`src/rtl/dose_scheduler.sv`:
```
// Round-robin pill-compartment reminder sequencer with ack timeout and miss report.
// Optional snooze/retry stage is built when DOSE_SCHEDULER_SNOOZE_EN is defined.
module dose_scheduler #(
  parameter int N_SLOTS      = 4,
  parameter int SLOT_W       = 2,
  parameter int CNT_W        = 16,
  parameter int PRESCALE     = 100,
  parameter int ACK_TIMEOUT  = 50,
  parameter int SNOOZE_TICKS = 20,
  parameter int MAX_RETRY    = 2
) (
  input  logic              clk,
  input  logic              reset,
  input  logic              cfg_we,
  input  logic [SLOT_W-1:0] cfg_slot,
  input  logic [CNT_W-1:0]  cfg_interval,
  input  logic              cfg_enable,
  input  logic              ack,
  output logic              medicine_reminder,
  output logic [SLOT_W-1:0] reminder_slot,
  output logic              missed,
  output logic [SLOT_W-1:0] missed_slot,
  output logic [N_SLOTS-1:0] pending
);

  localparam int PW = (PRESCALE > 1) ? $clog2(PRESCALE) : 1;
  localparam int T1 = (ACK_TIMEOUT > SNOOZE_TICKS) ? ACK_TIMEOUT : SNOOZE_TICKS;
  localparam int TMAX = (T1 > MAX_RETRY) ? T1 : MAX_RETRY;
  localparam int TW = $clog2(TMAX + 1);

  localparam logic [1:0] S_IDLE   = 2'd0;
  localparam logic [1:0] S_REMIND = 2'd1;
`ifdef DOSE_SCHEDULER_SNOOZE_EN
  localparam logic [1:0] S_SNOOZE = 2'd2;
  logic [TW-1:0] rty_q, rty_d;
`endif

  logic [PW-1:0]      pre_q, pre_d;
  logic [1:0]         state_q, state_d;
  logic [TW-1:0]      tmr_q, tmr_d;
  logic [SLOT_W-1:0]  slot_q, slot_d;
  logic [SLOT_W-1:0]  ptr_q, ptr_d;
  logic               miss_q, miss_d;
  logic [SLOT_W-1:0]  mslot_q, mslot_d;
  logic [N_SLOTS-1:0] pend_q, pend_d;
  logic [N_SLOTS-1:0] en_q, en_d;
  logic [CNT_W-1:0]   rld_q [N_SLOTS];
  logic [CNT_W-1:0]   rld_d [N_SLOTS];
  logic [CNT_W-1:0]   cnt_q [N_SLOTS];
  logic [CNT_W-1:0]   cnt_d [N_SLOTS];

  logic               tick;
  logic               cfg_hit;
  logic               cfg_off;
  logic               act_off;
  logic [N_SLOTS-1:0] exp_v;
  logic [N_SLOTS-1:0] clr;
  logic               gnt_ok;
  logic [SLOT_W-1:0]  gnt;
  logic [SLOT_W-1:0]  idx;

  assign tick    = (pre_q == PW'(PRESCALE - 1));
  assign cfg_hit = cfg_we && (32'(cfg_slot) < N_SLOTS);
  assign cfg_off = cfg_hit && (!cfg_enable || cfg_interval == '0);
  assign act_off = cfg_off && (cfg_slot == slot_q) && (state_q != S_IDLE);

  always_comb begin
    pre_d   = tick ? '0 : pre_q + PW'(1);
    en_d    = en_q;
    rld_d   = rld_q;
    cnt_d   = cnt_q;
    exp_v   = '0;
    clr     = '0;
    state_d = state_q;
    tmr_d   = tmr_q;
    slot_d  = slot_q;
    ptr_d   = ptr_q;
    miss_d  = 1'b0;
    mslot_d = mslot_q;
    gnt_ok  = 1'b0;
    gnt     = '0;
    idx     = '0;
`ifdef DOSE_SCHEDULER_SNOOZE_EN
    rty_d   = rty_q;
`endif

    for (int i = 0; i < N_SLOTS; i++) begin
      if (cfg_hit && cfg_slot == SLOT_W'(i)) begin
        rld_d[i] = cfg_interval;
        cnt_d[i] = cfg_interval;
        en_d[i]  = cfg_enable;
      end else if (tick && en_q[i] && rld_q[i] != '0) begin
        if (cnt_q[i] == CNT_W'(1)) begin
          exp_v[i] = 1'b1;
          cnt_d[i] = rld_q[i];
        end else if (cnt_q[i] != '0) begin
          cnt_d[i] = cnt_q[i] - CNT_W'(1);
        end
      end
    end
    if (cfg_off) clr[cfg_slot] = 1'b1;

    for (int k = 0; k < N_SLOTS; k++) begin
      idx = SLOT_W'((32'(ptr_q) + 32'(k)) % N_SLOTS);
      if (!gnt_ok && pend_q[idx]) begin
        gnt_ok = 1'b1;
        gnt    = idx;
      end
    end

    case (state_q)
      S_IDLE: begin
        if (gnt_ok) begin
          slot_d  = gnt;
          tmr_d   = TW'(ACK_TIMEOUT);
          state_d = S_REMIND;
          ptr_d   = (gnt == SLOT_W'(N_SLOTS - 1)) ? '0 : gnt + SLOT_W'(1);
`ifdef DOSE_SCHEDULER_SNOOZE_EN
          rty_d   = '0;
`endif
        end
      end
      S_REMIND: begin
        if (act_off) begin
          state_d = S_IDLE;
        end else if (ack) begin
          clr[slot_q] = 1'b1;
          state_d     = S_IDLE;
        end else if (tick) begin
          if (tmr_q > TW'(1)) begin
            tmr_d = tmr_q - TW'(1);
`ifdef DOSE_SCHEDULER_SNOOZE_EN
          end else if (rty_q < TW'(MAX_RETRY)) begin
            tmr_d   = TW'(SNOOZE_TICKS);
            state_d = S_SNOOZE;
`endif
          end else begin
            miss_d      = 1'b1;
            mslot_d     = slot_q;
            clr[slot_q] = 1'b1;
            state_d     = S_IDLE;
          end
        end
      end
`ifdef DOSE_SCHEDULER_SNOOZE_EN
      S_SNOOZE: begin
        if (act_off) begin
          state_d = S_IDLE;
        end else if (tick) begin
          if (tmr_q > TW'(1)) begin
            tmr_d = tmr_q - TW'(1);
          end else begin
            rty_d   = rty_q + TW'(1);
            tmr_d   = TW'(ACK_TIMEOUT);
            state_d = S_REMIND;
          end
        end
      end
`endif
      default: state_d = S_IDLE;
    endcase

    // a fresh expiry outranks any clear of the same slot
    pend_d = (pend_q & ~clr) | exp_v;
  end

  always_ff @(posedge clk) begin
    if (!reset) begin
      pre_q   <= '0;
      state_q <= S_IDLE;
      tmr_q   <= '0;
      slot_q  <= '0;
      ptr_q   <= '0;
      miss_q  <= 1'b0;
      mslot_q <= '0;
      pend_q  <= '0;
      en_q    <= '0;
      for (int i = 0; i < N_SLOTS; i++) begin
        rld_q[i] <= '0;
        cnt_q[i] <= '0;
      end
`ifdef DOSE_SCHEDULER_SNOOZE_EN
      rty_q   <= '0;
`endif
    end else begin
      pre_q   <= pre_d;
      state_q <= state_d;
      tmr_q   <= tmr_d;
      slot_q  <= slot_d;
      ptr_q   <= ptr_d;
      miss_q  <= miss_d;
      mslot_q <= mslot_d;
      pend_q  <= pend_d;
      en_q    <= en_d;
      rld_q   <= rld_d;
      cnt_q   <= cnt_d;
`ifdef DOSE_SCHEDULER_SNOOZE_EN
      rty_q   <= rty_d;
`endif
    end
  end

  assign medicine_reminder = (state_q == S_REMIND);
  assign reminder_slot     = slot_q;
  assign missed            = miss_q;
  assign missed_slot       = mslot_q;
  assign pending           = pend_q;

endmodule

```
`config.mk`:
```
export PLATFORM = asap7
export DESIGN_NAME = dose_scheduler
export DESIGN_NICKNAME = d
export VERILOG_FILES = /design/src/rtl/dose_scheduler.sv
export SDC_FILE = /design/constraint.sdc
export NUM_CORES = 1
export LEC_CHECK = 0
export ABC_CLOCK_PERIOD_IN_PS = 436
export BUFFER_PORTS_ARGS = -buffer_cell BUFx4_ASAP7_75t_R
export CAP_MARGIN = 20
export CORE_MARGIN = 1
export CORE_UTILIZATION = 60
export CORNER = TC
export CTS_CLUSTER_SIZE = 16
export DETAILED_ROUTE_END_ITERATION = 8
export PLACE_DENSITY = 0.84
export RECOVER_POWER = 100
export SLEW_MARGIN = 10
export SYNTH_ARGS = -nofsm -noshare
export SYNTH_HDL_FRONTEND = slang
export SYNTH_SLANG_ARGS = --single-unit
```
`constraint.sdc`:
```
# times in ps, capacitances in fF
create_clock -name clk -period 436 [get_ports clk]
set_input_delay 0 -clock clk [delete_from_list [all_inputs] [get_ports clk]]
set_output_delay 0 -clock clk [all_outputs]
set_load 2 [all_outputs]
```
==> results of run 1 <==
==> synthesized netlist by cell type (all sizes together) (20+ instances only) <==
library cell	number
DFFHQN	157
AND3	80
AND4	44
BUF	62
OA21	62
AO21	43
AND5	20
NAND2	62
INV	86
OA211	72
XNOR2	22
OA31	32
NOR2	34
AOI211	22
OR3	20
AND2	100
==> flip-flops by register name, indices dropped and copies added (netlist names) <==
register	count
cnt_q	64
en_q	4
missed	1
missed_slot	2
pending	4
pre_q	7
ptr_q	2
reminder_slot	2
rld_q	64
state_q	1
tmr_q	6
==> worst max-delay path by stage <==
stage                        endpoint  cells after the start  slack (ps)                   start
2_1_floorplan  cnt_q[22]$_SDFFE_PN0P_                      7         123  cnt_q[17]$_SDFFE_PN0P_
3_3_place_gp   cnt_q[25]$_SDFFE_PN0P_                      6          67  cnt_q[17]$_SDFFE_PN0P_
3_5_place_dp   cnt_q[26]$_SDFFE_PN0P_                      6          58  cnt_q[17]$_SDFFE_PN0P_
4_1_cts        cnt_q[25]$_SDFFE_PN0P_                      6          53  cnt_q[17]$_SDFFE_PN0P_
5_1_grt        cnt_q[25]$_SDFFE_PN0P_                      6          37  cnt_q[17]$_SDFFE_PN0P_
6_report       cnt_q[25]$_SDFFE_PN0P_                      6          49  cnt_q[17]$_SDFFE_PN0P_
==> cell usage in the layout (no fill, tap or decap), types with 7 or more instances in the layout <==
cell	netlist	routed
DFFHQNx1	157	157
AND2x2	100	100
INVx1	86	86
AND3x1	80	80
OA211x2	72	72
BUFx2	60	65
OA21x2	62	62
NAND2x1	62	62
AND4x1	43	43
AO21x1	43	43
NOR2x1	34	34
OA31x2	32	32
BUFx4	0	31
XNOR2x2	22	22
AOI211x1	22	22
OR3x1	20	20
AND5x1	19	19
BUFx10	0	18
OAI22x1	15	15
OR4x1	14	14
OAI21x1	13	13
OR2x2	13	13
AO22x1	12	12
AO32x1	9	9
XOR2x2	7	7
==> layer usage <==
metal  global-route usage [%]  vias to the layer above  wire [um]  share of wire [%]
M5                      2.037                        0         52                1.7
M3                      25.52                      725       1496                 50
M1                          -                     3852          -                  -
M6                          0                        0          0                  0
M7                          0                        -          0                  0
M4                      2.997                       67        401                 13
M2                      31.09                     5630       1058                 35
==> power by group <==
part / leakage, nW / switching [mW] / internal, mW / total (mW)
clock: 9.35 / 0.170 / 0.290 / 0.460
combinational: 94.7 / 0.0989 / 0.0997 / 0.199
sequential: 34.8 / 0.0173 / 0.448 / 0.465
==> metrics by stage <==
stage | area (um^2) | worst slack, ps | util [%]
4_1_cts | 147.1 | 52.75 | 66.48
3_3_place_gp | 137.2 | 66.60 | 61.98
6_report | 147.1 | 49.10 | 66.46
5_1_grt | 147.1 | 37.25 | 66.46
2_1_floorplan | 134.5 | 122.9 | -
3_5_place_dp | 137.2 | 58.38 | 61.98
==> kinds of logic after synthesis <==
logic type / Yosys count / synth area share, %
AND/OR/NAND/NOR: 399 / 27.65
buffers and inverters: 148 / 6.180
XOR/XNOR: 29 / 3.459
flip-flops: 157 / 34.05
AO/OA/AOI/OAI: 299 / 28.67
==> tightest hold or removal path: stages <==
cell    delay [ps]
BUFx2           15
BUFx4           27
AND2x2          21
AO21x1          17
OA21x2          22
==> area by class of cell <==
cell class / instances / area [um^2]
clock inverters: 4 / 0.3208
well taps: 110 / 3.208
repair buffers: 93 / 7.669
flip-flops and latches: 157 / 45.78
clock buffers: 28 / 5.978
multi-input cells: 727 / 80.38
fillers: 1096 / 74.23
inverters: 86 / 3.762
==> metrics, run 1 <==
status=finished with violations; failing checks=hold timing; HP Start=cfg_interval[6]; # resized after CTS=0; width of the chip=16.97 um; syn_area_per_cell=0.1303 um^2; clock slew at reported path FFs=18 ps; CP Capture Type=flip-flop; maximum VDD drop=3.146 mV; die area=288.0 um^2; Slew @ Worst Pin=249.4 ps; number of synthesis warnings=1; Total Routed Length=3.008 mm; P_leak=138.8 nW; Syn Std Cell Area=134.5 um^2; Setup Fix Bufs, Post-CTS=0; Final Cycle Share=88.74%; Tmin final=386.9 ps; vias per std cell=8.526; Buffers on Ports=32; Hold WC Path Type=input port to flip-flop; Vias=10270; Remaining DRCs=0; CTS root buf=BUFx4; first-pass GRT wire length=4.650 mm; Max FO, Critical Path=23; PnR Total Power=1.124 mW; TNS Setup=0 ps; Synth area leaders=DFFHQNx1 34%, AND2x2 6.5%, OA211x2 6.2%, AND3x1 5.2%, OA31x2 5.2%; R2R Path End=cnt_q[25]$_SDFFE_PN0P_; number of nets with antenna violations after routing=0; Max Slew Vio Count=0; family with the most delay on the worst path=simple AND/OR/NAND/NOR gates; vias in the first global route=8851; R2R cell count=6; fin cells=1205; CTS Buf Count=17; Fmax=2.585 GHz; Final Skew=8.532 ps; Global Route Usage Sum=12.68%; crit path kind=flip-flop to flip-flop; Die Y=16.97 um; final setup vio count=0; post-synthesis sequential area ratio=34.05%; R2R Path Start=cnt_q[17]$_SDFFE_PN0P_; top cell type's share of synthesized area=34.05%; Arrival @ worst endpoint=463 ps; clk sink count=157; Most common cell on crit path=AND4x1; Core Rows=55; Synth-to-Final Area Change=9.390%; io pins=33; Final Hold Fails=1; area of the core=221.3 um^2; Worst path slowest cell=OA211x2; initial core utilization=60.76%; hold path endpoint=cnt_q[38]$_SDFFE_PN0P_; TritonRoute pass-1 iters=4; cell taking the most area after synthesis=DFFHQNx1; total grt overflow=0; CP max stage delay=78 ps; Synth cell types=37; top_reg_cell synth=DFFHQNx1; Yosys reg bits=157; Reg2Reg Setup Slack=49 ps; Hold Crit Depth=5; Placed Cells incl. Taps=1121; nature of the critical path startpoint=flip-flop; routed wire length per instance=2.496 um; Clock Path Buffers=2; Syn Nets=1055; Max-Slew Margin vs Limit=22.06%; asr flop ratio synth=0%; CTS H-tree depth=4; largest net degree at the start of global routing=69; TritonCTS clock tree=built; CP Cell Sequence=AND4x1 -> AND4x1 -> AND2x2 -> NOR3x1 -> OA211x2 -> OA31x2; detailed router's first-iteration violation count=316; CP bufs+invs=0; Worst Hold Slack=-0.2041 ps; Worst Path Required=512 ps; final antenna diode count=0; worst-skew pair later-pin latency=88 ps; hold buffer count at CTS=50; Final #Nets=1105; Synth Instances=1032; # Max-Cap Violations=0; RSZ-0062 raised after global routing=no; Pwr Density=7640 nW/um^2; DP HPWL=1.897 mm; share of cells above drive strength 1=40.18%; GPL Wtd Cong=0.5731
(Power assumes the default switching activity.)
==> run 2, diff against run 1 <==
- MAX_ROUTING_LAYER: not set -> M5
==> metrics, run 2 (synthesized netlist as in run 1, its figures left out) <==
status=complete, no violations; Buffers on Ports=32; crit path kind=flip-flop to flip-flop; Total Routed Length=3.008 mm; R2R Path Start=cnt_q[16]$_SDFFE_PN0P_; clock slew at reported path FFs=20 ps; GPL Wtd Cong=0.6470; Final Skew=7.267 ps; routed wire length per instance=2.500 um; PnR Total Power=1.087 mW; # Max-Cap Violations=0; largest registers=cnt_q (64), rld_q (64), pre_q (7); Max-Slew Margin vs Limit=24.72%; Vias=10240; maximum VDD drop=2.890 mV; M4 wire length=360 um; CTS Buf Count=17; Setup Fix Bufs, Post-CTS=0; Worst Path Required=513 ps; # resized after CTS=0; pre-CTS WS=57.91 ps; Final #Nets=1103; slack of the critical path=42.13 ps; Final Hold Fails=0; vias in the first global route=8894; Global Route Usage Sum=16.55%; M3 WL post-DR=1.483 mm; final antenna diode count=0; Hold WC Path Type=input port to flip-flop; largest net degree at the start of global routing=69; M2 wire length=1.089 mm; number of nets with antenna violations after routing=0; detailed router's first-iteration violation count=280; TritonCTS clock tree=built; final setup vio count=0; die area=288.0 um^2; worst-skew pair later-pin latency=88 ps; area of the core=221.3 um^2; clk sink count=157; Core Rows=55; Fmax=2.539 GHz; final instance area=146.4 um^2; Pwr Density=7428 nW/um^2; nature of the critical path startpoint=flip-flop; CP Capture Type=flip-flop; Max Slew Vio Count=0; Die Y=16.97 um; Final Cycle Share=90.34%; Critical path origin=cnt_q[16]$_SDFFE_PN0P_; width of the chip=16.97 um; area post-placement=137.2 um^2; DP HPWL=1.890 mm; Arrival @ worst endpoint=470 ps; TritonRoute pass-1 iters=4; Slew @ Worst Pin=240.9 ps; Synth-to-Final Area Change=8.837%; RSZ-0062 raised after global routing=no; Remaining DRCs=0; first-pass GRT wire length=4.671 mm; total grt overflow=0; commonest non-fill, non-tap cells in the layout=157 x DFFHQNx1, 100 x AND2x2, 86 x INVx1, 80 x AND3x1, 72 x OA211x2; hold buffer count at CTS=49; share of cells above drive strength 1=40.07%; CTS root buf=BUFx4; Max FO, Critical Path=23; vias per std cell=8.510; initial core utilization=60.76%; Tmin final=393.9 ps; P_leak=137.6 nW; commonest non-fill, non-tap cell in the layout=DFFHQNx1; FILL cells=1062; io pins=33; Clock Path Buffers=2; CTS H-tree depth=4; TNS Setup=0 ps; HP Start=cfg_interval[6]
==> run 2: cell types whose count changed in the layout (fill, tap and decap cells not counted) <==
cell / delta
BUFx2: -3
BUFx24: -2
INVx3: +2
BUFx10: +1
==> run 2: critical path: stages (launching register included) <==
cell      delay [ps]
DFFHQNx1          67
AND4x1            58
AND4x1            47
AND2x2            31
NOR3x1            68
OA211x2           80
OA31x2            25
==> run 2: area by class of cell <==
type | count | area [um^2] | share of cell area (%)
timing repair buffer | 91 | 7.523 | 5.140
multi-input combinational | 727 | 80.38 | 54.92
clock inverter | 6 | 0.4666 | 0.3188
tap | 110 | 3.208 | 2.192
inverter | 86 | 3.762 | 2.570
clock buffer | 26 | 5.234 | 3.576
sequential | 157 | 45.78 | 31.28
==> run 2: report_power, final <==
group	total (mW)	switching [mW]	internal (mW)
registers	0.465	0.0172	0.448
logic	0.198	0.0989	0.0994
clock network	0.423	0.170	0.253
total	1.09	0.287	0.800
==> run 2: worst paths after layout <==
check                           end  slack (ps)  cells past startpoint
max          cnt_q[26]$_SDFFE_PN0P_          42                      6
min reg2reg  rld_q[19]$_SDFFE_PN0P_          63                      1
min          cnt_q[38]$_SDFFE_PN0P_           1                      5
max reg2reg  cnt_q[26]$_SDFFE_PN0P_          42                      6
==> run 2: through the flow <==
stage          hold WS (ps)  instances  utilization, %
6_report              1.147       1203           66.13
5_1_grt              0.3105       1203           66.13
4_1_cts             0.02766       1202           66.17
3_5_place_dp          43.78       1121           61.98
3_3_place_gp          43.36       1121           61.98
2_1_floorplan         7.366       1032               -
==> run 2: layer usage <==
layer | GRT usage, % | vias to the layer above | share of wire, %
M7 | - | - | 0
M6 | - | 0 | 0
M5 | 2.821 | 0 | 2.5
M4 | 2.764 | 75 | 12
M3 | 25.60 | 714 | 49
M2 | 30.69 | 5601 | 36
M1 | - | 3848 | -
